[config.mk]
export PLATFORM = ihp-sg13g2
export DESIGN_NAME = id_ex_latch
export DESIGN_NICKNAME = d
export VERILOG_FILES = /design/src/rtl/id_ex_latch_pkg.sv /design/src/rtl/id_ex_latch_pipe_reg.sv /design/src/rtl/id_ex_latch.sv
export SDC_FILE = /design/constraint.sdc
export NUM_CORES = 1
export LEC_CHECK = 0
export BUFFER_PORTS_ARGS = -buffer_cell sg13g2_buf_1
export CAP_MARGIN = 20
export CORE_MARGIN = 20
export CORE_UTILIZATION = 45
export CTS_CLUSTER_DIAMETER = 30
export DETAILED_ROUTE_END_ITERATION = 8
export PLACE_DENSITY = 0.76
export SLEW_MARGIN = 5
export SYNTH_ARGS = -nofsm -noshare
export SYNTH_HDL_FRONTEND = slang
export SYNTH_HIERARCHICAL = 1
export SYNTH_SLANG_ARGS = --single-unit
export TNS_END_PERCENT = 1
[constraint.sdc]
create_clock -name clk -period 0.8 [get_ports clk]
set_input_delay 0.04 -clock clk [delete_from_list [all_inputs] [get_ports clk]]
set_output_delay 0.04 -clock clk [all_outputs]
set_load 0.03 [all_outputs]
[src/rtl/id_ex_latch_pkg.sv]
// Shared definitions for the ID/EX pipeline register: default widths,
// control bundle layouts, ALU operation encodings and the funct slice width.
package id_ex_latch_pkg;

    // Default datapath and register specifier widths
    localparam int unsigned DATA_W_DEF = 32;
    localparam int unsigned REG_AW_DEF = 5;

    // Control bundle widths
    localparam int unsigned WB_W = 2;
    localparam int unsigned M_W  = 3;
    localparam int unsigned EX_W = 4;

    // WB bundle: {reg_write, mem_to_reg}
    localparam int unsigned WB_REG_WRITE  = 1;
    localparam int unsigned WB_MEM_TO_REG = 0;

    // M bundle: {branch, mem_read, mem_write}
    localparam int unsigned M_BRANCH    = 2;
    localparam int unsigned M_MEM_READ  = 1;
    localparam int unsigned M_MEM_WRITE = 0;

    // EX bundle: {reg_dst, alu_op[1:0], alu_src}
    localparam int unsigned EX_REG_DST   = 3;
    localparam int unsigned EX_ALU_OP_HI = 2;
    localparam int unsigned EX_ALU_OP_LO = 1;
    localparam int unsigned EX_ALU_SRC   = 0;

    // ALU operation class presented to ALU control
    localparam int unsigned ALU_OP_W = 2;
    typedef enum logic [ALU_OP_W-1:0] {
        ALU_OP_MEM   = 2'b00,
        ALU_OP_BEQ   = 2'b01,
        ALU_OP_RTYPE = 2'b10
    } alu_op_e;

    // R-type function field lives in the low bits of the immediate
    localparam int unsigned FUNCT_W = 6;

    // Bubble counter width and saturation value
    localparam int unsigned     BUBBLE_CNT_W   = 16;
    localparam logic [15:0]     BUBBLE_CNT_MAX = 16'hFFFF;

    // Extract the alu_op field from an EX bundle
    function automatic logic [ALU_OP_W-1:0] ex_alu_op(input logic [EX_W-1:0] ex);
        return ex[EX_ALU_OP_HI:EX_ALU_OP_LO];
    endfunction

endpackage

[src/rtl/id_ex_latch_pipe_reg.sv]
// Generic pipeline register: synchronous reset, synchronous clear (load zero)
// and load enable. Priority: rst > clr > en.
module pipe_reg #(
    parameter int unsigned W = 1
) (
    input  logic         clk,
    input  logic         rst,
    input  logic         clr,
    input  logic         en,
    input  logic [W-1:0] d_i,
    output logic [W-1:0] q_o
);

    logic [W-1:0] val_q;
    logic [W-1:0] val_d;

    // Next value: clear beats enable, otherwise hold
    always_comb begin
        val_d = val_q;
        if (clr) begin
            val_d = '0;
        end else if (en) begin
            val_d = d_i;
        end
    end

    // State register with synchronous reset
    always_ff @(posedge clk) begin
        if (rst) begin
            val_q <= '0;
        end else begin
            val_q <= val_d;
        end
    end

    assign q_o = val_q;

endmodule

[src/rtl/id_ex_latch.sv]
// ID/EX pipeline register of the 5-stage MIPS core.
// Captures decode-stage control bundles, operands and register specifiers
// and presents them to execute one cycle later. Supports stall (hold),
// flush (zeroed bubble) and a valid bit.
// Optional macro ID_EX_BUBBLE_CNT_EN adds a saturating 16-bit count of
// flushes taking effect, exposed on bubble_cnt.
import id_ex_latch_pkg::*;

module id_ex_latch #(
    parameter int unsigned DATA_W = DATA_W_DEF,
    parameter int unsigned REG_AW = REG_AW_DEF
) (
    input  logic                clk,
    input  logic                rst,
    input  logic                stall,
    input  logic                flush,
    input  logic                in_valid,
    input  logic [WB_W-1:0]     in_wb,
    input  logic [M_W-1:0]      in_m,
    input  logic [EX_W-1:0]     in_ex,
    input  logic [DATA_W-1:0]   in_npc,
    input  logic [DATA_W-1:0]   in_rd1,
    input  logic [DATA_W-1:0]   in_rd2,
    input  logic [DATA_W-1:0]   in_imm,
    input  logic [REG_AW-1:0]   in_rs,
    input  logic [REG_AW-1:0]   in_rt,
    input  logic [REG_AW-1:0]   in_rd,
    output logic                out_valid,
    output logic [WB_W-1:0]     out_wb,
    output logic [M_W-1:0]      out_m,
    output logic [EX_W-1:0]     out_ex,
    output logic [ALU_OP_W-1:0] out_alu_op,
    output logic [FUNCT_W-1:0]  out_funct,
    output logic [DATA_W-1:0]   out_npc,
    output logic [DATA_W-1:0]   out_rd1,
    output logic [DATA_W-1:0]   out_rd2,
    output logic [DATA_W-1:0]   out_imm,
    output logic [REG_AW-1:0]   out_rs,
    output logic [REG_AW-1:0]   out_rt,
    output logic [REG_AW-1:0]   out_rd
`ifdef ID_EX_BUBBLE_CNT_EN
    ,
    output logic [BUBBLE_CNT_W-1:0] bubble_cnt
`endif
);

    localparam int unsigned CTRL_W = 1 + WB_W + M_W + EX_W;
    localparam int unsigned DAT_W  = 4 * DATA_W + 3 * REG_AW;

    logic              load_en;
    logic [CTRL_W-1:0] ctrl_d;
    logic [CTRL_W-1:0] ctrl_q;
    logic [DAT_W-1:0]  dat_d;
    logic [DAT_W-1:0]  dat_q;

    // Stall only gates the load; flush is applied as a clear, which the
    // register prioritises above the enable, so flush wins over stall.
    assign load_en = ~stall;

    assign ctrl_d = {in_valid, in_wb, in_m, in_ex};
    assign dat_d  = {in_npc, in_rd1, in_rd2, in_imm, in_rs, in_rt, in_rd};

    pipe_reg #(
        .W (CTRL_W)
    ) u_ctrl_reg (
        .clk (clk),
        .rst (rst),
        .clr (flush),
        .en  (load_en),
        .d_i (ctrl_d),
        .q_o (ctrl_q)
    );

    pipe_reg #(
        .W (DAT_W)
    ) u_data_reg (
        .clk (clk),
        .rst (rst),
        .clr (flush),
        .en  (load_en),
        .d_i (dat_d),
        .q_o (dat_q)
    );

    assign {out_valid, out_wb, out_m, out_ex} = ctrl_q;
    assign {out_npc, out_rd1, out_rd2, out_imm, out_rs, out_rt, out_rd} = dat_q;

    // Pure wiring slices feeding ALU control
    assign out_alu_op = ex_alu_op(out_ex);
    assign out_funct  = out_imm[FUNCT_W-1:0];

`ifdef ID_EX_BUBBLE_CNT_EN
    logic [BUBBLE_CNT_W-1:0] bubble_cnt_q;
    logic [BUBBLE_CNT_W-1:0] bubble_cnt_d;

    // Count flushes taking effect, saturating at all-ones
    always_comb begin
        bubble_cnt_d = bubble_cnt_q;
        if (flush && (bubble_cnt_q != BUBBLE_CNT_MAX)) begin
            bubble_cnt_d = bubble_cnt_q + 1'b1;
        end
    end

    // Counter register; reset has priority so flushes under reset are not counted
    always_ff @(posedge clk) begin
        if (rst) begin
            bubble_cnt_q <= '0;
        end else begin
            bubble_cnt_q <= bubble_cnt_d;
        end
    end

    assign bubble_cnt = bubble_cnt_q;
`endif

endmodule

==> results of run 1 <==
-- stage by stage --
step                hold slack [ns]  cells  utilization  worst slack [ns]  instance area [um^2]
finish                      0.02777   1391       0.7582          -0.01296                 20700
global route                0.02996   1391       0.7582          -0.04799                 20700
floorplan                    0.1412    827            -            0.2066                 13830
CTS                         0.01826   1391       0.7481          -0.01643                 20430
global placement             0.2085   1178       0.5979         -0.009618                 16330
detailed placement           0.2117   1180       0.5984          -0.07792                 16340
-- path summary, 6_finish.rpt --
kind                            slack (ns)                       startpoint  cells after the start                               end
worst max-delay path                 -0.01  u_data_reg/q_o[36]$_SDFFE_PP0P_                      1                       out_imm[21]
worst min-delay path                  0.03                            flush                      4  u_data_reg/q_o[110]$_SDFFE_PP0P_
worst max register to register        0.15  u_data_reg/q_o[40]$_SDFFE_PP0P_                      2   u_data_reg/q_o[40]$_SDFFE_PP0P_
worst min register to register        0.30   u_data_reg/q_o[5]$_SDFFE_PP0P_                      2    u_data_reg/q_o[5]$_SDFFE_PP0P_
-- cells in the final DEF, fill, tap and decap left out, drive strengths merged --
master	count
a21oi	153
buf	461
dfrbpq	153
dlygate4sd3	155
inv	8
nand2	153
nand2b	153
or2	2
tiehi	153
-- kinds of logic (layout without fill, tap and decap cells) --
group | count (synthesis) | count (layout) | synth area share
AOI/OAI and AO/OA | 153 | 153 | 0.1432
DFF | 153 | 153 | 0.5885
and+or+nand+nor | 308 | 308 | 0.1976
other | 2 | 153 | 0.001140
buffers and inverters | 60 | 624 | 0.06953
-- power by group --
group	internal, mW	switching, mW
clock	5.95	2.75
sequential	10.6	0.100
combinational	1.03	1.01
-- flip-flops by register name, indices dropped and copies added, names as in the netlist --
signal,count
u_data_reg/q_o,143
u_ctrl_reg/q_o,10
-- area by class of cell --
| class | instances | area share |
|---|---|---|
| flip-flops and latches | 153 | 0.3621 |
| repair buffers | 567 | 0.2998 |
| multi-input cells | 461 | 0.2096 |
| clock buffers | 49 | 0.07265 |
| tie cells | 153 | 0.05363 |
| clock inverters | 7 | 0.001840 |
| inverters | 1 | 0.0003505 |
-- routing by layer --
metal,share of wire,global-route usage
Metal4,0.078,0.006305
Metal2,0.53,0.3184
Metal5,0.0021,0
Metal3,0.39,0.1700
-- what timing repair did --
action                     CTS  global route
setup endpoints to repair   10           127
hold endpoints to repair   153             0
hold buffers               155             0
resized for setup            8           132
==> metrics.yaml, run 1 <==
synthesis:
  syn_area_um2: 12740
  synth-seq-cells: 153
  avgSynthCellArea_um2: 18.84
  syn_inst: 676
  yosysWarnings: 5
  synth.distinct_cells: 13
  yosys_most_used_dff: "dfrbpq_1"
  synth_top_area_cell: "dfrbpq_1"
  synth_top_cell_area_share: 0.5885
  synth_area_leaders: "dfrbpq_1 (59%), nand2b_1 (11%), a21oi_2 (9.1%)"
  synth-seq-area-share: 0.5885
  yosys-top-cells-count: "dfrbpq_1 (153), nand2_1 (153), nand2b_1 (153)"
floorplan:
  start_util: 0.4664
  ios: 318
  die_h_um: 208.2
  design.core.area_um2: 27310
  fp-row-count: 43
  die_w_um: 208.2
  tapCellCount: 0
  die-area_um2: 43360
outcome:
  status: "finished, violations left"
  violations: "max-fanout violations, negative setup slack"
sta:
  fin_crit_sh: 1.016
  clock_skew_ns: 0
  final_hold_viol_count: 0
  final-max-slew-violation-count: 0
  setup_tns_ns: -0.01296
  fin_crit_ns: 0.8130
  setup_viol: 1
  rsz0062_at_grt: "yes"
  drv_fanout: 1
  tightest_slew_ns: 0.2499
  setup_ws_ns: -0.01296
  fmax_mhz: 1230
  relSlewSlack: 0.9003
power:
  p_leak_nw: 631.4
  ir_worst_vdd_mv: 14.82
  power.total_mw: 21.48
  p_per_area_nw_per_um2: 1038
global_routing:
  grt-ovfl-total: 0
  grt_use_total: 0.1194
  grt_max_degree: 17
  antenna_found_initial: 0
  grt_pass1_wl_mm: 57.25
  grt_pass1_vias: 7401
placement:
  place_congestion: 0.6018
  dp_hpwl_mm: 25.19
  io_buffers: 317
detailed_routing:
  drc: 0
  dr.pass1.iters: 5
  dr.first_iter.drc_count: 820
  routed_wl_mm: 42.46
  via_count: 7687
  wl_metal3_mm: 16.75
  wl_metal2_mm: 22.32
  dr_wl_metal4_mm: 3.300
  avgViaCountPerCell: 5.526
  ant_nets: 0
  wire_per_inst_um: 30.52
final_layout:
  nets: 1543
  drive_gt1_frac: 0.2236
  multiInputGateArea_um2: 4340
  layout.area.seq_um2: 7497
  syn_to_final_growth_pct: 62.57
  n_antenna_cell: 0
  nFillCells: 1002
setup_path:
  critPathTopFamily: "flip-flops"
  slowest_delay_ns: 0.22
  path_cells: "buf_1"
  path_max_fanout: 2
  arrival_ns: 0.77
  crit_buf_inv: 1
  crit_required_ns: 0.76
  cp-end-kind: "primary output"
  worstSetupPathType: "reg -> out"
  crit_slowest_cell: "dfrbpq_1"
  start_kind: "flip-flop"
clock_network:
  clock_path_buffers: 3
  postCtsSetupRepairBufs: 0
  clkSinkCount: 153
  cts_root_buf: "buf_8"
  clock_latency_ns: 0.36
  clkSlewWorstSetupHoldPaths_ns: 0.03
  cts-buffers-inserted: 49
  htree_num_levels: 5
  cts_tree: "built"
job:
  drv_cap: 0
min_path:
  min_path_type: "in -> reg"
No activity file was read; power rests on OpenSTA's default activity.
==> run 2, diff against run 1 <==
--- a/config.mk
+++ b/config.mk
@@ -12,6 +12,7 @@
 export CTS_CLUSTER_DIAMETER = 30
 export DETAILED_ROUTE_END_ITERATION = 8
 export PLACE_DENSITY = 0.76
+export SETUP_SLACK_MARGIN = 0.05
 export SLEW_MARGIN = 5
 export SYNTH_ARGS = -nofsm -noshare
 export SYNTH_HDL_FRONTEND = slang
==> run 2 against run 1 <==
Highest routed layer unchanged. Clock power decreased by 0.9%. Register-to-register slack about the same. Wire length is 1.3% lower. Worst setup slack improved by 0.026 ns. Non-clock buffer count unchanged. Via count fell by 1.4%. Clock skew is the same. Global-route usage shrank 0.061 points. The run ends with max-fanout violations unresolved. Total power shrank 0.31%.
==> metrics.yaml, run 2 (synthesized netlist as in run 1, its figures left out) <==
floorplan:
  design.core.area_um2: 27310  # unchanged
  fp-row-count: 43  # unchanged
  tapCellCount: 0  # unchanged
  die_w_um: 208.2  # unchanged
  die-area_um2: 43360  # unchanged
  die_h_um: 208.2  # unchanged
  ios: 318  # unchanged
  start_util: 0.4664  # unchanged
detailed_routing:
  avgViaCountPerCell: 5.446  # -1.4%
  dr.pass1.iters: 5  # unchanged
  ant_nets: 0  # unchanged
  drc: 0  # unchanged
  dr.first_iter.drc_count: 546  # -33%
  wire_per_inst_um: 30.12  # -1.3%
  routed_wl_mm: 41.90  # -1.3%
  via_count: 7576  # -1.4%
outcome:
  status: "finished, violations left"
  violations: "max-fanout violations"
final_layout:
  post-route-util: 0.7617  # +0.003455
  final_area_um2: 20800  # +0.46%
  layout_common_cells: "buf_1 (233), dlygate4sd3_1 (155), nand2_1 (153), nand2b_1 (153), tiehi (153)"
  final_common_cell: "buf_1"
  drive_gt1_frac: 0.2243  # +0.0007189
  nets: 1543  # unchanged
  syn_to_final_growth_pct: 63.31
  n_antenna_cell: 0  # unchanged
  largest_register_ffs: 143  # unchanged
setup_path:
  worstSetupPathType: "reg -> out"
  r2r_start: "u_data_reg/q_o[44]$_SDFFE_PP0P_"
  slowest_delay_ns: 0.23  # about the same
  crit_slowest_cell: "dfrbpq_1"
  crit_buf_inv: 1  # unchanged
  crit_start: "u_data_reg/q_o[25]$_SDFFE_PP0P_"
  path_cells: "buf_4"
  start_kind: "flip-flop"
  critPathTopFamily: "flip-flops"
  path_max_fanout: 2  # unchanged
  arrival_ns: 0.75  # -0.02 ns
  crit_required_ns: 0.76  # about the same
  cp-end-kind: "primary output"
placement:
  place_congestion: 0.6018  # unchanged
  io_buffers: 317  # unchanged
  placed_area_um2: 16340  # unchanged
  dp_hpwl_mm: 25.19  # unchanged
clock_network:
  clkSinkCount: 153  # unchanged
  clock_path_buffers: 3  # unchanged
  cts_tree: "built"
  cts_root_buf: "buf_8"
  htree_num_levels: 5  # unchanged
  clkSlewWorstSetupHoldPaths_ns: 0.03  # about the same
  clock_latency_ns: 0.36  # about the same
  cts-buffers-inserted: 49  # unchanged
sta:
  drv_fanout: 1  # unchanged
  tightest_slew_ns: 0.2504  # +0.0004945 ns
  clock_skew_ns: 0  # unchanged
  rsz0062_at_grt: "yes"
  fmax_mhz: 1271  # +3.3%
  setup_viol: 0  # -1
  holdWs_ns: 0.03330  # +0.005537 ns
  final-max-slew-violation-count: 0  # unchanged
  fin_crit_ns: 0.7871  # -0.02589 ns
  final_hold_viol_count: 0  # unchanged
  fin_crit_sh: 0.9838  # -0.03236
  relSlewSlack: 0.9001  # about the same
global_routing:
  grt_max_degree: 17  # unchanged
  grt.metal2_usage: 0.3133  # -0.005168
  top_usage_layer: "Metal2"
  grt-ovfl-total: 0  # unchanged
  metal3_usage: 0.1716  # +0.001613
  grt_pass1_vias: 7484  # +1.1%
  grt_use_total: 0.1188  # -0.0006139
  grt_pass1_wl_mm: 57.22  # about the same
  gr-usage-metal4: 0.006615  # +0.0003101
  antenna_found_initial: 0  # unchanged
power:
  p_per_area_nw_per_um2: 1030  # -0.76%
  ir_worst_vdd_mv: 14.86  # +0.25%
  power.total_mw: 21.42  # -0.31%
  p_leak_nw: 630.0  # -0.22%
min_path:
  hp-start: "flush"
  min_path_type: "in -> reg"
job:
  drv_cap: 0  # unchanged
-- run 2: cell count changes in the layout (fill, tap and decap cells not counted) --
cell,previous run,this run
buf_2,149,136
buf_1,232,233
buf_4,10,19
dfrbpq_1,152,150
dfrbpq_2,1,3
buf_8,54,57
-- run 2: power by group --
group          switching, mW  internal [mW]  total, mW
combinational           1.00           1.04       2.04
clock                   2.68           5.95       8.63
sequential            0.0995           10.6       10.7
-- run 2: layout make-up --
| class | count | area [um^2] |
|---|---|---|
| Fill cell | 988 | 6508 |
| Inverter | 1 | 7.258 |
| Timing Repair Buffer | 567 | 6298 |
| Multi-Input combinational cell | 461 | 4340 |
| Clock inverter | 7 | 38.10 |
| Tie cell | 153 | 1110 |
| Clock buffer | 49 | 1504 |
| Sequential cell | 153 | 7501 |
-- run 2: repair_timing --
| item | in CTS | in global routing |
|---|---|---|
| setup endpoints to repair | 161 | 161 |
| setup buffers | 0 | 0 |
| resized for setup | 31 | 125 |
| pin swaps | 0 | 0 |
| hold endpoints to repair | 153 | 0 |
| hold buffers | 155 | 0 |
-- run 2: final timing paths --
kind / to / slack [ns] / depth (start not counted)
worst min-delay path: u_data_reg/q_o[110]$_SDFFE_PP0P_ / 0.03 / 4
worst max-delay path: out_imm[10] / 0.01 / 1
worst max register to register: u_data_reg/q_o[44]$_SDFFE_PP0P_ / 0.15 / 2
worst min register to register: u_data_reg/q_o[5]$_SDFFE_PP0P_ / 0.30 / 2
-- run 2: routing by layer --
layer | vias to the layer above | wire length, um
Metal5 | - | 111
Metal4 | 9 | 3130
Metal3 | 398 | 16680
Metal2 | 3591 | 21970
Metal1 | 3578 | -
-- run 2: per-stage QoR --
step / std cells / setup slack (ns) / setup TNS [ns]
final: 1391 / 0.01293 / 0
after floorplan: 827 / 0.2066 / 0
after detailed placement: 1180 / -0.07792 / -0.5700
after CTS: 1391 / 0.01301 / 0
after global routing: 1391 / -0.03225 / -0.07204
after global placement: 1178 / -0.009618 / -0.07742
==> run 3, diff against run 2 <==
--- a/config.mk
+++ b/config.mk
@@ -5,13 +5,14 @@
 export SDC_FILE = /design/constraint.sdc
 export NUM_CORES = 1
 export LEC_CHECK = 0
+export ABC_AREA = 1
 export BUFFER_PORTS_ARGS = -buffer_cell sg13g2_buf_1
 export CAP_MARGIN = 20
 export CORE_MARGIN = 20
-export CORE_UTILIZATION = 45
+export CORE_UTILIZATION = 47
 export CTS_CLUSTER_DIAMETER = 30
 export DETAILED_ROUTE_END_ITERATION = 8
-export PLACE_DENSITY = 0.76
+export PLACE_DENSITY = 0.75
 export SETUP_SLACK_MARGIN = 0.05
 export SLEW_MARGIN = 5
 export SYNTH_ARGS = -nofsm -noshare
==> run 3 against run 2 <==
The run ends with max-fanout violations, negative setup slack unresolved. Wire length is 34% higher. Cell area is 25% higher. Synthesized cell count up 68%. Critical path depth did not move. Clock skew did not move. Die area is 15% higher. Global-route usage about the same. Critical endpoint is now out_imm[2].
==> metrics.yaml, run 3 <==
clock_network:
  clkSlewWorstSetupHoldPaths_ns: 0.03  # about the same
  cts_root_buf: "buf_8"
  clock_latency_ns: 0.36  # about the same
  postCtsSetupRepairBufs: 0  # unchanged
  clkSinkCount: 153  # unchanged
  htree_num_levels: 5  # unchanged
  cts_tree: "built"
  cts-buffers-inserted: 49  # unchanged
  clock_path_buffers: 3  # unchanged
final_layout:
  n_antenna_cell: 0  # unchanged
  layout.area.seq_um2: 7595  # +1.3%
  syn_to_final_growth_pct: 64.01
  final_common_cell: "nand2_1"
  layout_common_cells: "nand2_1 (389), inv_1 (313), buf_8 (195)"
  multiInputGateArea_um2: 5285  # +22%
  post-route-util: 0.7972  # +0.03551
  nFillCells: 1055  # +6.8%
  largest_register_ffs: 143  # unchanged
  nets: 2015  # +31%
  stdcell_count: 1863  # +34%
  drive_gt1_frac: 0.2625  # +0.03818
  final_area_um2: 25900  # +25%
setup_path:
  crit_required_ns: 0.76  # about the same
  crit_cells: 1  # unchanged
  reg2reg_depth: 3  # +1
  slowest_delay_ns: 0.22  # about the same
  arrival_ns: 0.79  # +0.04 ns
  crit_slowest_cell: "dfrbpq_1"
  path_cells: "buf_1"
  cp-end-kind: "primary output"
  start_kind: "flip-flop"
  crit_buf_inv: 1  # unchanged
  critPathTopFamily: "flip-flops"
  reg2reg_slack_ns: 0.10  # -0.05 ns
  worstSetupPathType: "reg -> out"
  path_max_fanout: 3  # +1
detailed_routing:
  routed_wl_mm: 55.96  # +34%
  wire_per_inst_um: 30.04  # -0.27%
  via_count: 9934  # +31%
  wl_metal2_mm: 27.94  # +27%
  dr.first_iter.drc_count: 950  # +74%
  dr_wl_metal4_mm: 7.428  # +140%
  ant_nets: 0  # unchanged
  dr.pass1.iters: 5  # unchanged
  dr.max_layer_used: "Metal5"
  wl_metal3_mm: 20.43  # +22%
  drc: 0  # unchanged
  avgViaCountPerCell: 5.332  # -2.1%
placement:
  placed_area_um2: 19410  # +19%
  place_congestion: 0.6197  # +3.0%
  io_buffers: 317  # unchanged
  dp_hpwl_mm: 28.95  # +15%
  place_inst: 1646  # +39%
  pre_cts_ws_ns: -0.1689  # -0.09094 ns
sta:
  setup_viol: 3  # +3
  final-max-slew-violation-count: 0  # unchanged
  fmax_mhz: 1211  # -4.7%
  relSlewSlack: 0.9309  # +0.03079
  tightest_slew_ns: 0.1732  # -0.07721 ns
  final_hold_viol_count: 0  # unchanged
  clock_skew_ns: 0  # unchanged
  setup_ws_ns: -0.02588  # -0.03881 ns
  rsz0062_at_grt: "yes"
  holdWs_ns: 0.04017  # +0.006871 ns
  setup_tns_ns: -0.04417  # -0.04417 ns
  drv_fanout: 1  # unchanged
  fin_crit_sh: 1.032  # +0.04852
  fin_crit_ns: 0.8259  # +0.03881 ns
global_routing:
  grt_use_total: 0.1187  # about the same
  grt-ovfl-total: 0  # unchanged
  grt_pass1_wl_mm: 68.07  # +19%
  grt_max_degree: 17  # unchanged
  grt_pass1_vias: 9143  # +22%
  antenna_found_initial: 0  # unchanged
power:
  p_leak_nw: 752.1  # +19%
  p_switching_mw: 4.631  # +22%
  sw_frac_of_total: 0.1996  # +0.02283
  p_per_area_nw_per_um2: 896.0  # -13%
  ir_worst_vdd_mv: 37.28  # +150%
  pwr-share-comb: 0.146  # +0.051
  pwr-share-seq: 0.473  # -0.029
  power.total_mw: 23.21  # +8.3%
  clkPwrFrac: 0.381  # -0.022
  p_int_mw: 18.57  # +5.3%
floorplan:
  die_w_um: 223.3  # +7.2%
  ios: 318  # unchanged
  die-area_um2: 49870  # +15%
  design.core.area_um2: 32490  # +19%
  tapCellCount: 0  # unchanged
  start_util: 0.4861  # +0.01969
  fp-row-count: 47  # +9.3%
  die_h_um: 223.3  # +7.2%
synthesis:
  syn_inst: 1134  # +68%
  syn_area_um2: 15790  # +24%
  synth_top_cell_area_share: 0.4746  # -0.1139
  synth_top_area_cell: "dfrbpq_1"
  yosys-top-cells-count: "nand2_1 (389), inv_1 (306), dfrbpq_1 (153)"
  synth-seq-area-share: 0.4746  # -0.1139
  yosys_most_used_dff: "dfrbpq_1"
  synth.distinct_cells: 14  # +1
  avgSynthCellArea_um2: 13.93  # -26%
  synth_area_leaders: "dfrbpq_1 (47%), nand2_1 (18%), inv_1 (11%)"
  synth-seq-cells: 153  # unchanged
  synth_most_common_cell: "nand2_1"
  yosysWarnings: 5  # unchanged
min_path:
  min_path_type: "in -> reg"
  holdPathStages: 5  # +1
job:
  drv_cap: 0  # unchanged
outcome:
  status: "finished, violations left"
  violations: "max-fanout violations, negative setup slack"
-- run 3: timing repair --
| item | 4_1_cts | 5_1_grt |
|---|---|---|
| resized for setup | 27 | 462 |
| endpoints found under the hold margin | 153 | 1 |
| endpoints found under the setup margin | 161 | 167 |
| hold buffers | 161 | 1 |
-- run 3: cell type report --
type / instances / share of cell area
timing repair buffer: 578 / 0.3347
multi-input combinational: 614 / 0.2041
sequential: 153 / 0.2932
clock inverter: 7 / 0.001471
clock buffer: 49 / 0.05807
tie: 153 / 0.04287
inverter: 309 / 0.06557
-- run 3: cells by family after synthesis --
family / after synthesis / share of synthesized area
other: 2 / 0.0009191
DFF: 153 / 0.4746
and+or+nand+nor: 614 / 0.3347
buffers and inverters: 365 / 0.1898
-- run 3: worst paths after layout --
kind,to,startpoint
max reg2reg,u_data_reg/q_o[26]$_SDFFE_PP0P_,u_data_reg/q_o[26]$_SDFFE_PP0P_
min reg2reg,u_data_reg/q_o[10]$_SDFFE_PP0P_,u_data_reg/q_o[10]$_SDFFE_PP0P_
max,out_imm[2],u_data_reg/q_o[17]$_SDFFE_PP0P_
min,u_ctrl_reg/q_o[0]$_SDFFE_PP0P_,flush
-- run 3: tightest hold or removal path, cell delays in order --
cell and delay (ns):
buf_1 0.08, nor2_2 0.06, buf_4 0.10, nand2_1 0.06, nor2b_2 0.03
-- run 3: power by group through the flow --
stage	sequential, mW	clock [mW]	combinational (mW)
after floorplan	11.2	0	1.31
after global placement	10.9	0	2.16
after detailed placement	10.9	0	2.20
after CTS	10.8	8.72	2.72
after global routing	11.0	9.27	3.57
final	11.0	8.85	3.38
-- run 3: metal layers --
| metal | GRT usage | vias up |
|---|---|---|
| Metal1 | - | 4525 |
| Metal2 | 0.3082 | 4575 |
| Metal3 | 0.1724 | 812 |
| Metal4 | 0.01062 | 22 |
| Metal5 | 0 | - |
